File: config.mk
export PLATFORM = asap7
export DESIGN_NAME = mult_div_unit
export DESIGN_NICKNAME = d
export VERILOG_FILES = /design/src/rtl/mdu_pkg.sv /design/src/rtl/mult_div_unit_addsub.sv /design/src/rtl/mult_div_unit.sv
export SDC_FILE = /design/constraint.sdc
export NUM_CORES = 1
export LEC_CHECK = 0
export BUFFER_PORTS_ARGS = -buffer_cell BUFx2_ASAP7_75t_R
export CAP_MARGIN = 20
export CORE_MARGIN = 0.5
export CORE_UTILIZATION = 40
export CORNER = TC
export DETAILED_ROUTE_END_ITERATION = 8
export GPL_TIMING_DRIVEN = 0
export PLACE_DENSITY_LB_ADDON = 0.3
export SYNTH_ARGS = -nofsm -noshare
export SYNTH_HDL_FRONTEND = slang
export SYNTH_SLANG_ARGS = --single-unit
File: constraint.sdc
# times in ps, capacitances in fF
create_clock -name clk -period 2860 [get_ports clk]
set_clock_uncertainty 5 [all_clocks]
set_input_delay 572 -clock clk [delete_from_list [all_inputs] [get_ports clk]]
set_output_delay 572 -clock clk [all_outputs]
set_load 10 [all_outputs]
File: src/rtl/mdu_pkg.sv
// Shared encodings for the multi-cycle multiply/divide unit.
package mdu_pkg;

    localparam int unsigned MDU_WIDTH = 32;

    typedef enum logic [1:0] {
        OP_MULTU = 2'b00,
        OP_MULT  = 2'b01,
        OP_DIVU  = 2'b10,
        OP_DIV   = 2'b11
    } op_e;

    typedef enum logic [1:0] {
        S_IDLE = 2'd0,
        S_RUN  = 2'd1,
        S_FIX  = 2'd2
    } state_e;

endpackage

File: src/rtl/mult_div_unit_addsub.sv
// Ripple-carry adder/subtractor built from full-adder cells; sub=1 computes x - y
// with carry_out=1 meaning no borrow.
module full_adder (
    input  logic fa_a,
    input  logic fa_b,
    input  logic fa_cin,
    output logic fa_s,
    output logic fa_cout
);
    assign fa_s    = fa_a ^ fa_b ^ fa_cin;
    assign fa_cout = (fa_a & fa_b) | (fa_cin & (fa_a ^ fa_b));
endmodule

module addsub_ripple
    import mdu_pkg::*;
#(
    parameter int unsigned WIDTH = MDU_WIDTH
) (
    input  logic             sub,
    input  logic [WIDTH-1:0] x,
    input  logic [WIDTH-1:0] y,
    output logic [WIDTH-1:0] sum,
    output logic             carry_out
);
    logic [WIDTH:0]   w_c;
    logic [WIDTH-1:0] w_y;

    assign w_c[0]    = sub;
    assign w_y       = y ^ {WIDTH{sub}};
    assign carry_out = w_c[WIDTH];

    for (genvar i = 0; i < WIDTH; i++) begin : g_fa
        full_adder u_fa (
            .fa_a   (x[i]),
            .fa_b   (w_y[i]),
            .fa_cin (w_c[i]),
            .fa_s   (sum[i]),
            .fa_cout(w_c[i+1])
        );
    end
endmodule

File: src/rtl/mult_div_unit.sv
// Multi-cycle MULT/MULTU/DIV/DIVU unit: unsigned shift-add / restoring-divide core
// on absolute values, with a final sign-fix cycle producing HI/LO.
module mult_div_unit
    import mdu_pkg::*;
#(
    parameter int unsigned WIDTH = MDU_WIDTH
) (
    input  logic             clk,
    input  logic             rst_n,
    input  logic             start,
    input  logic [1:0]       op,
    input  logic [WIDTH-1:0] a,
    input  logic [WIDTH-1:0] b,
    output logic             busy,
    output logic             done,
    output logic             div_by_zero,
    output logic [WIDTH-1:0] hi,
    output logic [WIDTH-1:0] lo
);
    localparam int unsigned CW = $clog2(WIDTH + 1);

    state_e             r_state, w_state_nxt;
    op_e                r_op;
    logic [2*WIDTH-1:0] r_acc, w_acc_nxt;
    logic [WIDTH-1:0]   r_opnd;
    logic [CW-1:0]      r_cnt;
    logic               r_sign_lo, r_sign_hi, r_dbz;
    logic               r_done, r_div_by_zero;
    logic [WIDTH-1:0]   r_hi, r_lo;

    logic               w_is_mul, w_sub, w_as_cout, w_fits;
    logic               w_mul_in, w_signed_in;
    logic [WIDTH-1:0]   w_abs_a, w_abs_b, w_as_x, w_as_sum;
    logic [2*WIDTH-1:0] w_prod_fix;
    logic [WIDTH-1:0]   w_rem, w_quo;

    assign w_mul_in    = ~op[1];
    assign w_signed_in = op[0];
    assign w_abs_a     = (w_signed_in && a[WIDTH-1]) ? -a : a;
    assign w_abs_b     = (w_signed_in && b[WIDTH-1]) ? -b : b;

    assign w_is_mul = (r_op == OP_MULTU) || (r_op == OP_MULT);
    assign w_sub    = ~w_is_mul;
    // Divide trial-subtracts the low W bits of the shifted remainder; its top bit joins via w_fits.
    assign w_as_x   = w_is_mul ? r_acc[2*WIDTH-1:WIDTH] : r_acc[2*WIDTH-2:WIDTH-1];
    assign w_fits   = r_acc[2*WIDTH-1] | w_as_cout;

    addsub_ripple #(.WIDTH(WIDTH)) u_addsub (
        .sub      (w_sub),
        .x        (w_as_x),
        .y        (r_opnd),
        .sum      (w_as_sum),
        .carry_out(w_as_cout)
    );

    // The adder carry lands in the top bit after the right shift, so the
    // (2W+1)-bit multiply accumulator never needs its extra bit stored.
    always_comb begin
        w_acc_nxt = r_acc;
        if (w_is_mul) begin
            if (r_acc[0]) w_acc_nxt = {w_as_cout, w_as_sum, r_acc[WIDTH-1:1]};
            else          w_acc_nxt = {1'b0, r_acc[2*WIDTH-1:1]};
        end else begin
            if (w_fits)   w_acc_nxt = {w_as_sum, r_acc[WIDTH-2:0], 1'b1};
            else          w_acc_nxt = {r_acc[2*WIDTH-2:0], 1'b0};
        end
    end

    assign w_prod_fix = r_sign_lo ? -r_acc : r_acc;
    assign w_rem      = r_sign_hi ? -r_acc[2*WIDTH-1:WIDTH] : r_acc[2*WIDTH-1:WIDTH];
    assign w_quo      = r_sign_lo ? -r_acc[WIDTH-1:0] : r_acc[WIDTH-1:0];

    always_comb begin
        w_state_nxt = r_state;
        case (r_state)
            S_IDLE:  if (start) w_state_nxt = S_RUN;
            S_RUN:   if (r_cnt == CW'(WIDTH - 1)) w_state_nxt = S_FIX;
            S_FIX:   w_state_nxt = S_IDLE;
            default: w_state_nxt = S_IDLE;
        endcase
    end

    always_ff @(posedge clk or negedge rst_n) begin
        if (!rst_n) r_state <= S_IDLE;
        else        r_state <= w_state_nxt;
    end

    always_ff @(posedge clk or negedge rst_n) begin
        if (!rst_n) begin
            r_op          <= OP_MULTU;
            r_acc         <= '0;
            r_opnd        <= '0;
            r_cnt         <= '0;
            r_sign_lo     <= 1'b0;
            r_sign_hi     <= 1'b0;
            r_dbz         <= 1'b0;
            r_done        <= 1'b0;
            r_div_by_zero <= 1'b0;
            r_hi          <= '0;
            r_lo          <= '0;
        end else begin
            r_done <= 1'b0;
            case (r_state)
                S_IDLE: if (start) begin
                    r_op          <= op_e'(op);
                    r_opnd        <= w_mul_in ? w_abs_a : w_abs_b;
                    r_acc         <= {{WIDTH{1'b0}}, (w_mul_in ? w_abs_b : w_abs_a)};
                    r_sign_lo     <= w_signed_in & (a[WIDTH-1] ^ b[WIDTH-1]);
                    r_sign_hi     <= w_signed_in & a[WIDTH-1];
                    r_dbz         <= ~w_mul_in & (b == '0);
                    r_div_by_zero <= 1'b0;
                    r_cnt         <= '0;
                end
                S_RUN: begin
                    r_acc <= w_acc_nxt;
                    r_cnt <= r_cnt + CW'(1);
                end
                S_FIX: begin
                    r_done <= 1'b1;
                    if (w_is_mul) begin
                        r_hi <= w_prod_fix[2*WIDTH-1:WIDTH];
                        r_lo <= w_prod_fix[WIDTH-1:0];
                    end else begin
                        // With b=0 the remainder is |a|; its dividend-sign fix restores the raw a.
                        r_hi          <= w_rem;
                        r_lo          <= r_dbz ? '1 : w_quo;
                        r_div_by_zero <= r_dbz;
                    end
                end
                default: ;
            endcase
        end
    end

    assign busy        = (r_state != S_IDLE);
    assign done        = r_done;
    assign div_by_zero = r_div_by_zero;
    assign hi          = r_hi;
    assign lo          = r_lo;

endmodule

Word level (Yosys, flattened, before mapping)
Cells that the tools add are included.

storage, ports and cells
  word-level logic and storage cells = 230
  register bits after elaboration = 175
  bits of input ports = 69

cells by class
  muxes and demuxes = 25
  eq/ne operators = 7
  reduce and logical (&&, ||, !) cells = 13
  add/subtract/negate cells = 6
  bitwise gates (word level) = 167

operators by type and width
  kind                   number
  $mux W32               10
  $mux W64               5
  $neg A32 Y32           4
  $pmux W64 S2           1
  $and A1 B1 Y1          67
  $xor A1 B1 Y1          65
  $neg A64 Y64           1
  $or A1 B1 Y1           33
  $logic_not A32 Y1      1
  $xor A32 B32 Y32       1
  $pmux W6 S2            1
  $add A6 B1 Y6 const B  1
  $eq A6 B5 Y1 const B   1
  $mux W6                1
  $ne A2 B2 Y1 const B   3
  $reduce_and A2 Y1      3
  $reduce_bool A2 Y1     3
  $eq A2 B1 Y1 const B   2
  $logic_not A2 Y1       2
  $mux W2                2
  $pmux W2 S2            1
  $mux W1                3
  $reduce_and A3 Y1      1
  $eq A2 B2 Y1 const B   1
  4 further kinds        5

Longest topological paths before layout
Gate-level depths: netlist of the first run.

  depth in word-level cells = 73
  mapped depth = 72
  gate-level depth less buffers = 69

By module
From an unflattened synthesis of the first run, not the netlist that was laid out.

second synthesis, totals
  cells, all modules = 1759
  area total of the unflattened synthesis = 229.956 µm²

by module, submodules not included
  module         cells an instance  area each (µm²)  times used  seq. area each (µm²)
  mult_div_unit  1627               212.139          1           65.960
  full_adder     3                  0.350            32          0.000
  addsub_ripple  36                 6.619            1           0.000

Worst setup path before layout of the first run
No wires, ideal clock.

  kind = register -> register
  start point = register r_op[1]
  end point = register r_acc[34]
  setup time = 19.3 ps
  arrival = 1593.6 ps
  setup slack = 1242.2 ps
  cell stages (with the launch flop) = 73
  required time = 2835.7 ps
  cell sequence = DFFASRHQNx1 -> BUFx2 -> BUFx2 -> BUFx2 -> BUFx2 -> XOR2x2 -> FAx1 -> INVx1 -> FAx1 -> INVx1 -> FAx1 -> INVx1 -> FAx1 -> INVx1 -> FAx1 -> INVx1 -> FAx1 -> INVx1 -> (+37 left out) -> INVx1 -> FAx1 -> INVx1 -> FAx1 -> INVx1 -> FAx1 -> INVx1 -> FAx1 -> INVx1 -> FAx1 -> INVx1 -> FAx1 -> NAND2x1 -> BUFx2 -> NAND2x1 -> OA211x2 -> OA21x2 -> AO21x1

between the ends
  longest elaborated chain between the ends = 73
  elaborated cells between the ends (all ways) = 141
  those cells by class = eq/ne: 1; mux: 5; bitwise: 133; reduce/logical: 2

RTL lines
  item                                                     line                        RTL
  from (decl)                                              mult_div_unit.sv:23         op_e r_op;
  from (signal assigned)                                   mult_div_unit.sv:105        r_op <= op_e'(op);
  $eq A2 B1 Y1 / $logic_not A2 Y1 (equally long branches)  mult_div_unit.sv:42         assign w_is_mul = (r_op == OP_MULTU) || (r_op == OP_MULT);
  $logic_or A1 B1 Y1 (*)                                   mult_div_unit.sv:42
  $not A1 Y1                                               mult_div_unit.sv:43         assign w_sub = ~w_is_mul;
  $xor A32 B32 Y32                                         mult_div_unit_addsub.sv:29  assign w_y = y ^ {WIDTH{sub}};
  $xor A1 B1 Y1                                            mult_div_unit_addsub.sv:11  assign fa_cout = (fa_a & fa_b) | (fa_cin & (fa_a ^ fa_b));
  $and A1 B1 Y1                                            mult_div_unit_addsub.sv:11
  $or A1 B1 Y1                                             mult_div_unit_addsub.sv:11
  $and A1 B1 Y1                                            mult_div_unit_addsub.sv:11
  (+57 left out)                                           n/a
  $and A1 B1 Y1                                            mult_div_unit_addsub.sv:11
  $or A1 B1 Y1                                             mult_div_unit_addsub.sv:11
  $and A1 B1 Y1                                            mult_div_unit_addsub.sv:11
  $or A1 B1 Y1                                             mult_div_unit_addsub.sv:11
  $or A1 B1 Y1                                             mult_div_unit.sv:46         assign w_fits = r_acc[2*WIDTH-1] | w_as_cout;
  $mux W64                                                 mult_div_unit.sv:64         if (w_fits) w_acc_nxt = {w_as_sum, r_acc[WIDTH-2:0], 1'b1};
  $mux W64 (*)                                             mult_div_unit.sv:60         if (w_is_mul) begin
  $pmux W64 S2 (*)                                         mult_div_unit.sv:103        case (r_state)
  to (signal assigned)                                     mult_div_unit.sv:107        r_acc <= {{WIDTH{1'b0}}, (w_mul_in ? w_abs_b : w_abs_a)};
  to (signal assigned)                                     mult_div_unit.sv:115        r_acc <= w_acc_nxt;
  to (decl)                                                mult_div_unit.sv:24         logic [2*WIDTH-1:0] r_acc, w_acc_nxt;

Mark *: on every way between the ends. The rest lies on a longest branch, timed or not.
A chain may end at the register's enable or synchronous reset.

Final worst setup path of the first run
  start point = register r_op[1]
  end point = register r_acc[38]

Same word-level chain as after synthesis.

==> impl_results.md, run 1 <==
- Status: finished clean
- CORE AREA: 532 µm²
- Worst path most repeated cell: FAx1
- DRT Wirelength: 5.85 mm
- CP max FO: 10
- Max VDD drop: between 0.001 and 0.0015 V
- TritonCTS buffer count: 17
- Area grow syn2layout: 14.3%
- R2R setup slack: around 1100 ps
- Die extent in x: about 24 µm
- Critical setup path kind: reg2reg
- Final Non-Filler Cells: 2180
- M4 Use GR: 0.0345
- Post-CTS Setup Bufs: 0
- Async S/R FF share, synth: 1.00
- Final net count: 2099
- Synthesized area: roughly 220 µm²
- Total iterations of the first detailed-routing run: 4
- Grt peak-use layer: M2
- CTS Root Cell: BUFx8
- P_sw: ~0.38 mW
- N_diodes: 0
- Pin count of the biggest net entering global routing: 66
- CTS sink cnt: 174
- Tmin final: ~1700 ps
- Global route total overflow: 0
- Pleak: between 150 and 200 nW
- Fillers: 2755
- CTS resizes: 0
- Clock Path Buffers: 2
- CP endpoint: r_acc[38]$_DFFE_PN0P_
- Crit end category: register
- Worst skew pair latency: 83 ps
- HP Class: reg2reg
- Routed wire per std cell: 2.68 µm
- GRT M3 Usage: 0.236
- Final setup viols: 0
- Reg-to-reg endpoint: r_acc[38]$_DFFE_PN0P_
- Vias in the first global route: 14800
- I/O pin total: roughly 140
- Post-synth top area share: 0.306
- Share of cells above drive strength 1: 0.399
- Clock transition at the registers of the reported paths: 14 ps
- Worst Setup SP: r_op[1]$_DFFE_PN0P_
- Final HPWL from detailed placement: 4.67 mm
- Cell count after synthesis: 1671
- Max-slew headroom: 0.456
- Setup crit start kind: register
- Via count: 17200
- Row count: 85
- CTS Hold Bufs: 0
- Die Height: 24.2 µm
- Clk network pwr share: 0.094
- Worst slew pin tran: 174 ps
- Pwr dens: 3410 mW/mm²
- CP max stage delay: 67 ps
- Register Area: 66.0 µm²
- DR DRC count: 0
- Worst endpoint required time: 2913 ps
- GRT Total Usage: 0.120
- Detailed router's first-iteration violation count: ~480
- Slowest-stage cell, CP: DFFASRHQNx1
- Syn Area/Cell: 0.129 µm²
- Most area-consuming cells after synthesis: DFFASRHQNx1, AO21x1, XNOR2x2, OA21x2, NAND2x1
- CTS tree: done
- Yosys cell types: 37
- Starting Density: 0.406
- RePlAce Congestion: 0.630
- Fmax: roughly 570 MHz
- Synth top cells by count: AO21x1, DFFASRHQNx1, INVx1, NAND2x1, OA21x2
- Buffers on Ports: 134
- Critical R2R Launch: r_op[1]$_DFFE_PN0P_
- Most frequent cell after synthesis: AO21x1
- GR Util M2: 0.293
- Max cap viols: 0
- Final hold viol count: 0
- RSZ-0062 raised after global routing: no
- Pint: 0.460 mW
- Die area: 586 µm²
- Register area share after synthesis: 0.306
- R2r worst-path depth: 72
- CP arrival: 1797 ps
- Overall Power: 0.840 mW
- Register bit count reported by yosys: 174
- Switching share of power: 0.451
- Area of the multi-input gates: 132 µm²
- First-pass GRT wire length: 8.70 mm
- Max Transition Viols Final: 0
- Yosys Warn Count: 1
- Combinational power share: 0.733
- Synth Flop Type: DFFASRHQNx1
- Synth area leader: DFFASRHQNx1
- Dpl cells: 2150
- Vias/cell: 7.88
- Crit share post-route: 0.610
- H-Tree Depth: 4
- Setup tns final: 0 ps
- DRT antenna net count: 0
- Part of the power in registers: 0.173
power by group through the flow:
stage	clock, mW	sequential (mW)	combinational, mW
final	0.0790	0.145	0.616
after floorplan	0	0.138	0.540
after detailed placement	0	0.146	0.610
after global routing	0.0821	0.146	0.639
after CTS	0.0795	0.144	0.612
after global placement	0	0.145	0.606
state kept, by name, summed over array words and instances, names as in the netlist:
signal and count:
r_acc 64, hi 32, r_cnt 6, done 1, div_by_zero 1, r_state 2, r_sign_hi 1, r_op 1
r_opnd 32, r_dbz 1, lo 32, r_sign_lo 1
per-stage QoR:
stage,utilization,hold WS (ps),worst slack (ps),area [µm²]
CTS,0.464,52.2,1119,246
detailed placement,0.449,52.5,1126,239
finish,0.464,51.9,1116,246
floorplan,-,50.2,1242,223
global placement,0.447,52.2,1133,238
global route,0.464,53.2,1034,246
critical path, delay by kind of cell, from the launching register on:
kind	cells	cell delay [ps]
simple gates	2	62
flops	1	67
buf+inv	35	736
compound gates	3	68
xor+xnor	1	40
fa+ha+maj	31	730
logic make-up (layout without fill, tap and decap cells):
family	after synthesis	in the layout	synth area share
AOI/OAI and AO/OA	557	557	0.281
xor gates and xnor gates	150	150	0.112
adders and majority gates	31	31	0.0293
buffers and inverters	303	469	0.0799
DFF	174	174	0.306
other	1	174	0.000203
and+or+nand+nor	455	455	0.192
worst min-delay path by stage:
stage | from | endpoint | slack, ps | cells past startpoint
2_1_floorplan | lo[19]$_DFFE_PN0P_ | lo[19]$_DFFE_PN0P_ | 50 | 1
3_3_place_gp | lo[23]$_DFFE_PN0P_ | lo[23]$_DFFE_PN0P_ | 52 | 1
3_5_place_dp | lo[10]$_DFFE_PN0P_ | lo[10]$_DFFE_PN0P_ | 53 | 1
4_1_cts | lo[10]$_DFFE_PN0P_ | lo[10]$_DFFE_PN0P_ | 52 | 1
5_1_grt | lo[23]$_DFFE_PN0P_ | lo[23]$_DFFE_PN0P_ | 53 | 1
6_report | lo[22]$_DFFE_PN0P_ | lo[22]$_DFFE_PN0P_ | 52 | 1
routing by layer:
layer  wire length (µm)  part of all wire  vias up
M1                    -                 -     6150
M2                 2170              0.37     9615
M3                 2810              0.48     1306
M4                  749              0.13      107
M5                  112             0.019        0
M6                    0                 0        0
M7                    0                 0        -
final cells by class:
type / count / share of cell area
clock buffers: 21 / 0.0247
repair buffers: 136 / 0.0434
tie cells: 174 / 0.0309
multi-input cells: 1193 / 0.537
clock inverters: 9 / 0.00615
flip-flops and latches: 174 / 0.268
inverters: 172 / 0.0305
plain buffers: 131 / 0.0393
well taps: 170 / 0.0201
cell usage in the layout, fill, tap and decap left out, drive strengths merged, types with 30 or more instances in the layout:
cell type and count:
TIEHI 174, XOR2 48, NAND2 154, OR2 30
OR3 43, AND3 47, OA21 143, INV 178
DFFASRHQN 174, AOI22 36, AND2 75, AO21 186
FA 31, XNOR2 102, AND4 31, NOR2 32
OA211 95, BUF 288
No activity file was read; power rests on OpenSTA's default activity.
==> inputs of run 2 (changes only) <==
Clock period 2860 ps to 1679 ps, I/O delays scaled along.
==> impl_results.md, run 2 (same netlist as run 1, synthesis figures left out) <==
- Row count: 85 (unchanged)
- R2R setup slack: 74 ps (-1042 ps)
- Starting Density: 0.406 (unchanged)
- Final hold slack: 51.9 ps (+0.0425 ps)
- Dpl cells: 2150 (unchanged)
- DR DRC count: 0 (unchanged)
- Tmin final: 1605 ps (-139 ps)
- Final hold viol count: 0 (unchanged)
- CTS sink cnt: 174 (unchanged)
- Final net count: 2103 (+0.19%)
- Clock Path Buffers: 2 (unchanged)
- HP Class: reg2reg
- M3 wire length: 2.81 mm (about the same)
- Vias in the first global route: 14800 (-0.041%)
- CP endpoint: r_acc[38]$_DFFE_PN0P_
- Die area: 586 µm² (unchanged)
- Worst endpoint required time: 1732 ps (-1181 ps)
- Buffers on Ports: 134 (unchanged)
- Design area: 248 µm² (+0.47%)
- Share of cells above drive strength 1: 0.401 (+0.00169)
- Critical R2R Launch: r_op[1]$_DFFE_PN0P_
- Crit share post-route: 0.956 (+0.346)
- CTS Hold Bufs: 0 (unchanged)
- Pwr dens: 5830 mW/mm² (+71%)
- First-pass GRT wire length: 8.70 mm (about the same)
- Max cap viols: 0 (unchanged)
- TritonCTS buffer count: 17 (unchanged)
- CP Depth: 72 (unchanged)
- Worst path most repeated cell: FAx1
- Pleak: 189 nW (+1.3%)
- Pin count of the biggest net entering global routing: 66 (unchanged)
- Via count: 17200 (+0.012%)
- Clock transition at the registers of the reported paths: 14 ps (about the same)
- Max VDD drop: 0.00188 V (+76%)
- Setup tns final: 0 ps (unchanged)
- Area of the multi-input gates: 132 µm² (unchanged)
- WL M4: 741 µm (-1.1%)
- Critical setup path kind: reg2reg
- M2 wire length: 2.16 mm (-0.37%)
- RePlAce Congestion: 0.630 (unchanged)
- Commonest non-fill, non-tap cell in the layout: BUFx2
- GRT Total Usage: 0.120 (about the same)
- Worst Setup SP: r_op[1]$_DFFE_PN0P_
- Setup crit start kind: register
- Global route total overflow: 0 (unchanged)
- N_diodes: 0 (unchanged)
- H-Tree Depth: 4 (unchanged)
- CP delay by family, top: adder cells
- Worst slew pin tran: 179 ps (+4.79 ps)
- Buffers plus inverters on the worst setup path: 35 (unchanged)
- Total iterations of the first detailed-routing run: 4 (unchanged)
- Top reg by flops: r_acc
- Area grow syn2layout: 14.8%
- Slowest-stage cell, CP: DFFASRHQNx1
- Detailed router's first-iteration violation count: 493 (+2.3%)
- Fmax: 623 MHz (+8.7%)
- CTS Root Cell: BUFx8
- R2r worst-path depth: 72 (unchanged)
- Final Non-Filler Cells: 2184 (+0.18%)
- I/O pin total: 136 (unchanged)
- Register Area: 66.0 µm² (unchanged)
- CORE AREA: 532 µm² (unchanged)
- Final setup viols: 0 (unchanged)
- Max-slew headroom: 0.441 (-0.0150)
- Fillers: 2758 (+0.11%)
- Worst skew pair latency: 83 ps (about the same)
- Final HPWL from detailed placement: 4.67 mm (unchanged)
- Fin util: 0.466 (+0.00217)
- CP max stage delay: 70 ps (+3 ps)
- Routed wire per std cell: 2.67 µm (-0.42%)
- Max Transition Viols Final: 0 (unchanged)
- Commonest non-fill, non-tap cells in the layout: BUFx2, AO21x1, DFFASRHQNx1, TIEHIx1, INVx1
- Reg-to-reg endpoint: r_acc[38]$_DFFE_PN0P_
- CTS tree: done
- Die Height: 24.2 µm (unchanged)
- CP max FO: 19 (+9)
- DRT Wirelength: 5.83 mm (-0.24%)
- CP arrival: 1658 ps (-139 ps)
- Placed Area: 239 µm² (unchanged)
- Die extent in x: 24.2 µm (unchanged)
- Vias/cell: 7.87 (-0.17%)
- Status: finished clean
- DRT antenna net count: 0 (unchanged)
- Max FFs per register: 64 (unchanged)
- Crit end category: register
[run 2: changes by cell type in the layout (fill, tap and decap cells not counted)]
cell     change
INVx1        -1
INVx2        +1
BUFx2       -10
BUFx3        +5
BUFx6f       +8
BUFx12f      +1
[run 2: area by class of cell]
class | instances | share of cell area
tie | 174 | 0.0307
clock inverter | 9 | 0.00612
tap | 170 | 0.0200
multi-input combinational | 1193 | 0.535
sequential | 174 | 0.266
clock buffer | 21 | 0.0246
buffer | 128 | 0.0408
timing repair buffer | 143 | 0.0461
inverter | 172 | 0.0304
[run 2: metal layers]
layer,track usage,share of wire,vias to the layer above
M6,0,0.00034,0
M7,0,0,-
M3,0.235,0.48,1323
M2,0.294,0.37,9591
M4,0.0346,0.13,103
M1,-,-,6161
M5,0.0224,0.019,2
[run 2: how the worst min path moves through the flow]
stage                                  start                  to  slack (ps)  cells after the start
after CTS                 lo[10]$_DFFE_PN0P_  lo[10]$_DFFE_PN0P_          52                      1
after global routing      lo[23]$_DFFE_PN0P_  lo[23]$_DFFE_PN0P_          53                      1
after global placement    lo[23]$_DFFE_PN0P_  lo[23]$_DFFE_PN0P_          52                      1
final                     lo[22]$_DFFE_PN0P_  lo[22]$_DFFE_PN0P_          52                      1
after detailed placement  lo[10]$_DFFE_PN0P_  lo[10]$_DFFE_PN0P_          53                      1
after floorplan           lo[19]$_DFFE_PN0P_  lo[19]$_DFFE_PN0P_          50                      1
[run 2: power breakdown]
group	switching [mW]	leakage (nW)	total (mW)	internal (mW)
registers	0.0547	28.9	0.247	0.192
logic	0.538	149	1.06	0.525
clock network	0.0549	10.7	0.135	0.0797
total	0.647	189	1.44	0.797
[run 2: what timing repair did]
item,4_1_cts,5_1_grt
pin swaps,2,2
gates resized for setup,4,18
setup endpoints to repair,31,33
setup buffers,2,5
[run 2: through the flow]
step | setup slack, ps | power (mW)
after global placement | -48.4 | 1.28
after global routing | -1.16 | 1.49
after CTS | 10.8 | 1.43
final | 74.1 | 1.44
after floorplan | 61.2 | 1.15
after detailed placement | -55.2 | 1.29
==> inputs of run 3 (changes only) <==
Settings changed: BUFFER_PORTS_ARGS -buffer_cell BUFx2_ASAP7_75t_R to -buffer_cell BUFx3_ASAP7_75t_R, CORE_UTILIZATION 40 to 30.
==> impl_results.md, run 3 (same netlist as run 1, synthesis figures left out) <==
- Final setup viols: 0 (unchanged)
- TritonCTS buffer count: 17 (unchanged)
- Status: finished clean
- N_diodes: 0 (unchanged)
- CTS Root Cell: BUFx8
- Vias in the first global route: 15300 (+3.5%)
- Fillers: 3460 (+25%)
- Commonest non-fill, non-tap cells in the layout: AO21x1, DFFASRHQNx1, TIEHIx1
- Max VDD drop: 0.00180 V (-4.4%)
- Buffers on Ports: 134 (unchanged)
- Design area: 253 µm² (+2.4%)
- Final net count: 2118 (+0.71%)
- Critical setup path kind: reg2reg
- CTS tree: done
- Global route total overflow: 0 (unchanged)
- Setup crit start kind: register
- First-pass GRT wire length: 9.23 mm (+6.1%)
- Register Area: 66.0 µm² (unchanged)
- Crit share post-route: 0.954 (-0.00137)
- Detailed router's first-iteration violation count: 406 (-18%)
- Max Transition Viols Final: 0 (unchanged)
- Die area: 773 µm² (+32%)
- Hold wc startpoint: lo[17]$_DFFE_PN0P_
- Share of cells above drive strength 1: 0.406 (+0.00551)
- H-Tree Depth: 4 (unchanged)
- I/O pin total: 136 (unchanged)
- Worst path most repeated cell: FAx1
- CTS Hold Bufs: 0 (unchanged)
- Fin util: 0.355 (-0.111)
- Placed Area: 243 µm² (+1.8%)
- DRT Wirelength: 6.32 mm (+8.4%)
- Pleak: 198 nW (+5.1%)
- Worst Setup SP: r_op[1]$_DFFE_PN0P_
- M2 wire length: 2.46 mm (+14%)
- Highest metal used: M5
- DR DRC count: 0 (unchanged)
- Tmin final: 1603 ps (-2.30 ps)
- Area of the multi-input gates: 132 µm² (unchanged)
- CP max stage delay: 74 ps (+4 ps)
- Area grow syn2layout: 17.6%
- Total iterations of the first detailed-routing run: 4 (unchanged)
- Critical R2R Launch: r_op[1]$_DFFE_PN0P_
- Clock transition at the registers of the reported paths: 15 ps (about the same)
- Worst endpoint required time: 1735 ps (+2 ps)
- CP arrival: 1658 ps (about the same)
- Pin count of the biggest net entering global routing: 67 (+1.5%)
- Routed wire per std cell: 2.77 µm (+3.9%)
- Max cap viols: 0 (unchanged)
- CTS sink cnt: 174 (unchanged)
- Die Height: 27.8 µm (+15%)
- DRT antenna net count: 0 (unchanged)
- Pwr dens: 5820 mW/mm² (-0.21%)
- Final HPWL from detailed placement: 5.05 mm (+8.1%)
- Top reg by flops: r_acc
- Clock Path Buffers: 2 (unchanged)
- Max-slew headroom: 0.443 (+0.00167)
- Row count: 99 (+16%)
- Starting Density: 0.302 (-0.104)
- CP delay by family, top: adder cells
- M3 wire length: 3.00 mm (+6.6%)
- Via count: 17400 (+1.1%)
- Worst slew pin tran: 178 ps (-0.534 ps)
- Final hold viol count: 0 (unchanged)
- RSZ-0062 raised after global routing: yes
- Commonest non-fill, non-tap cell in the layout: AO21x1
- Slowest-stage cell, CP: DFFASRHQNx1
- Fmax: 624 MHz (+0.14%)
- Overall Power: 1.48 mW (+2.2%)
- Max FFs per register: 64 (unchanged)
- Crit end category: register
- CORE AREA: 714 µm² (+34%)
- RePlAce Congestion: 0.617 (-2.0%)
- WL M4: 728 µm (-1.8%)
- CP max FO: 8 (-11)
- Buffers plus inverters on the worst setup path: 35 (unchanged)
- GRT Total Usage: 0.0982 (-0.0218)
- HP Class: reg2reg
- Final hold slack: 51.7 ps (-0.185 ps)
- Vias/cell: 7.62 (-3.1%)
- Worst skew pair latency: 84 ps (about the same)
- Die extent in x: 27.8 µm (+15%)
run 3: cell type report:
type                    count  share of cell area
flip-flops and latches    174               0.260
well taps                 248              0.0285
inverters                 172              0.0299
repair buffers            158              0.0579
clock inverters            12             0.00650
clock buffers              20              0.0232
plain buffers             128              0.0414
tie cells                 174              0.0300
multi-input cells        1193               0.522
run 3: repair_timing:
item                       4_1_cts  5_1_grt
pin swaps                        2        4
gates cloned                     0        4
gates resized for setup          5       30
setup endpoints to repair       31       33
setup buffers                    1       17
run 3: path summary, 6_finish.rpt:
| check | end | slack (ps) | cells past startpoint |
|---|---|---|---|
| max | r_acc[38]$_DFFE_PN0P_ | 76 | 72 |
| min | lo[17]$_DFFE_PN0P_ | 52 | 1 |
| max reg2reg | r_acc[38]$_DFFE_PN0P_ | 76 | 72 |
| min reg2reg | lo[17]$_DFFE_PN0P_ | 52 | 1 |
| max in group asynchronous | r_acc[28]$_DFFE_PN0P_ | 1228 | 3 |
| min in group asynchronous | hi[14]$_DFFE_PN0P_ | 255 | 1 |
run 3: power breakdown:
| group | internal [mW] | total, mW | switching, mW |
|---|---|---|---|
| registers | 0.192 | 0.247 | 0.0551 |
| clock network | 0.0785 | 0.137 | 0.0588 |
| logic | 0.543 | 1.09 | 0.548 |
run 3: per-layer routing:
metal  track usage  vias to the layer above
M7               0                        -
M6               0                        0
M5          0.0220                        0
M4          0.0321                      105
M3           0.190                     1195
M2           0.237                     9882
M1               -                     6190
run 3: stage by stage:
step / TNS, ps / worst slack (ps) / instances
floorplan: 0 / 61.2 / 1844
global placement: -1980 / -69.2 / 2226
detailed placement: -1830 / -66.0 / 2228
CTS: 0 / 12.2 / 2260
global route: -118 / -7.86 / 2279
finish: 0 / 76.4 / 2279
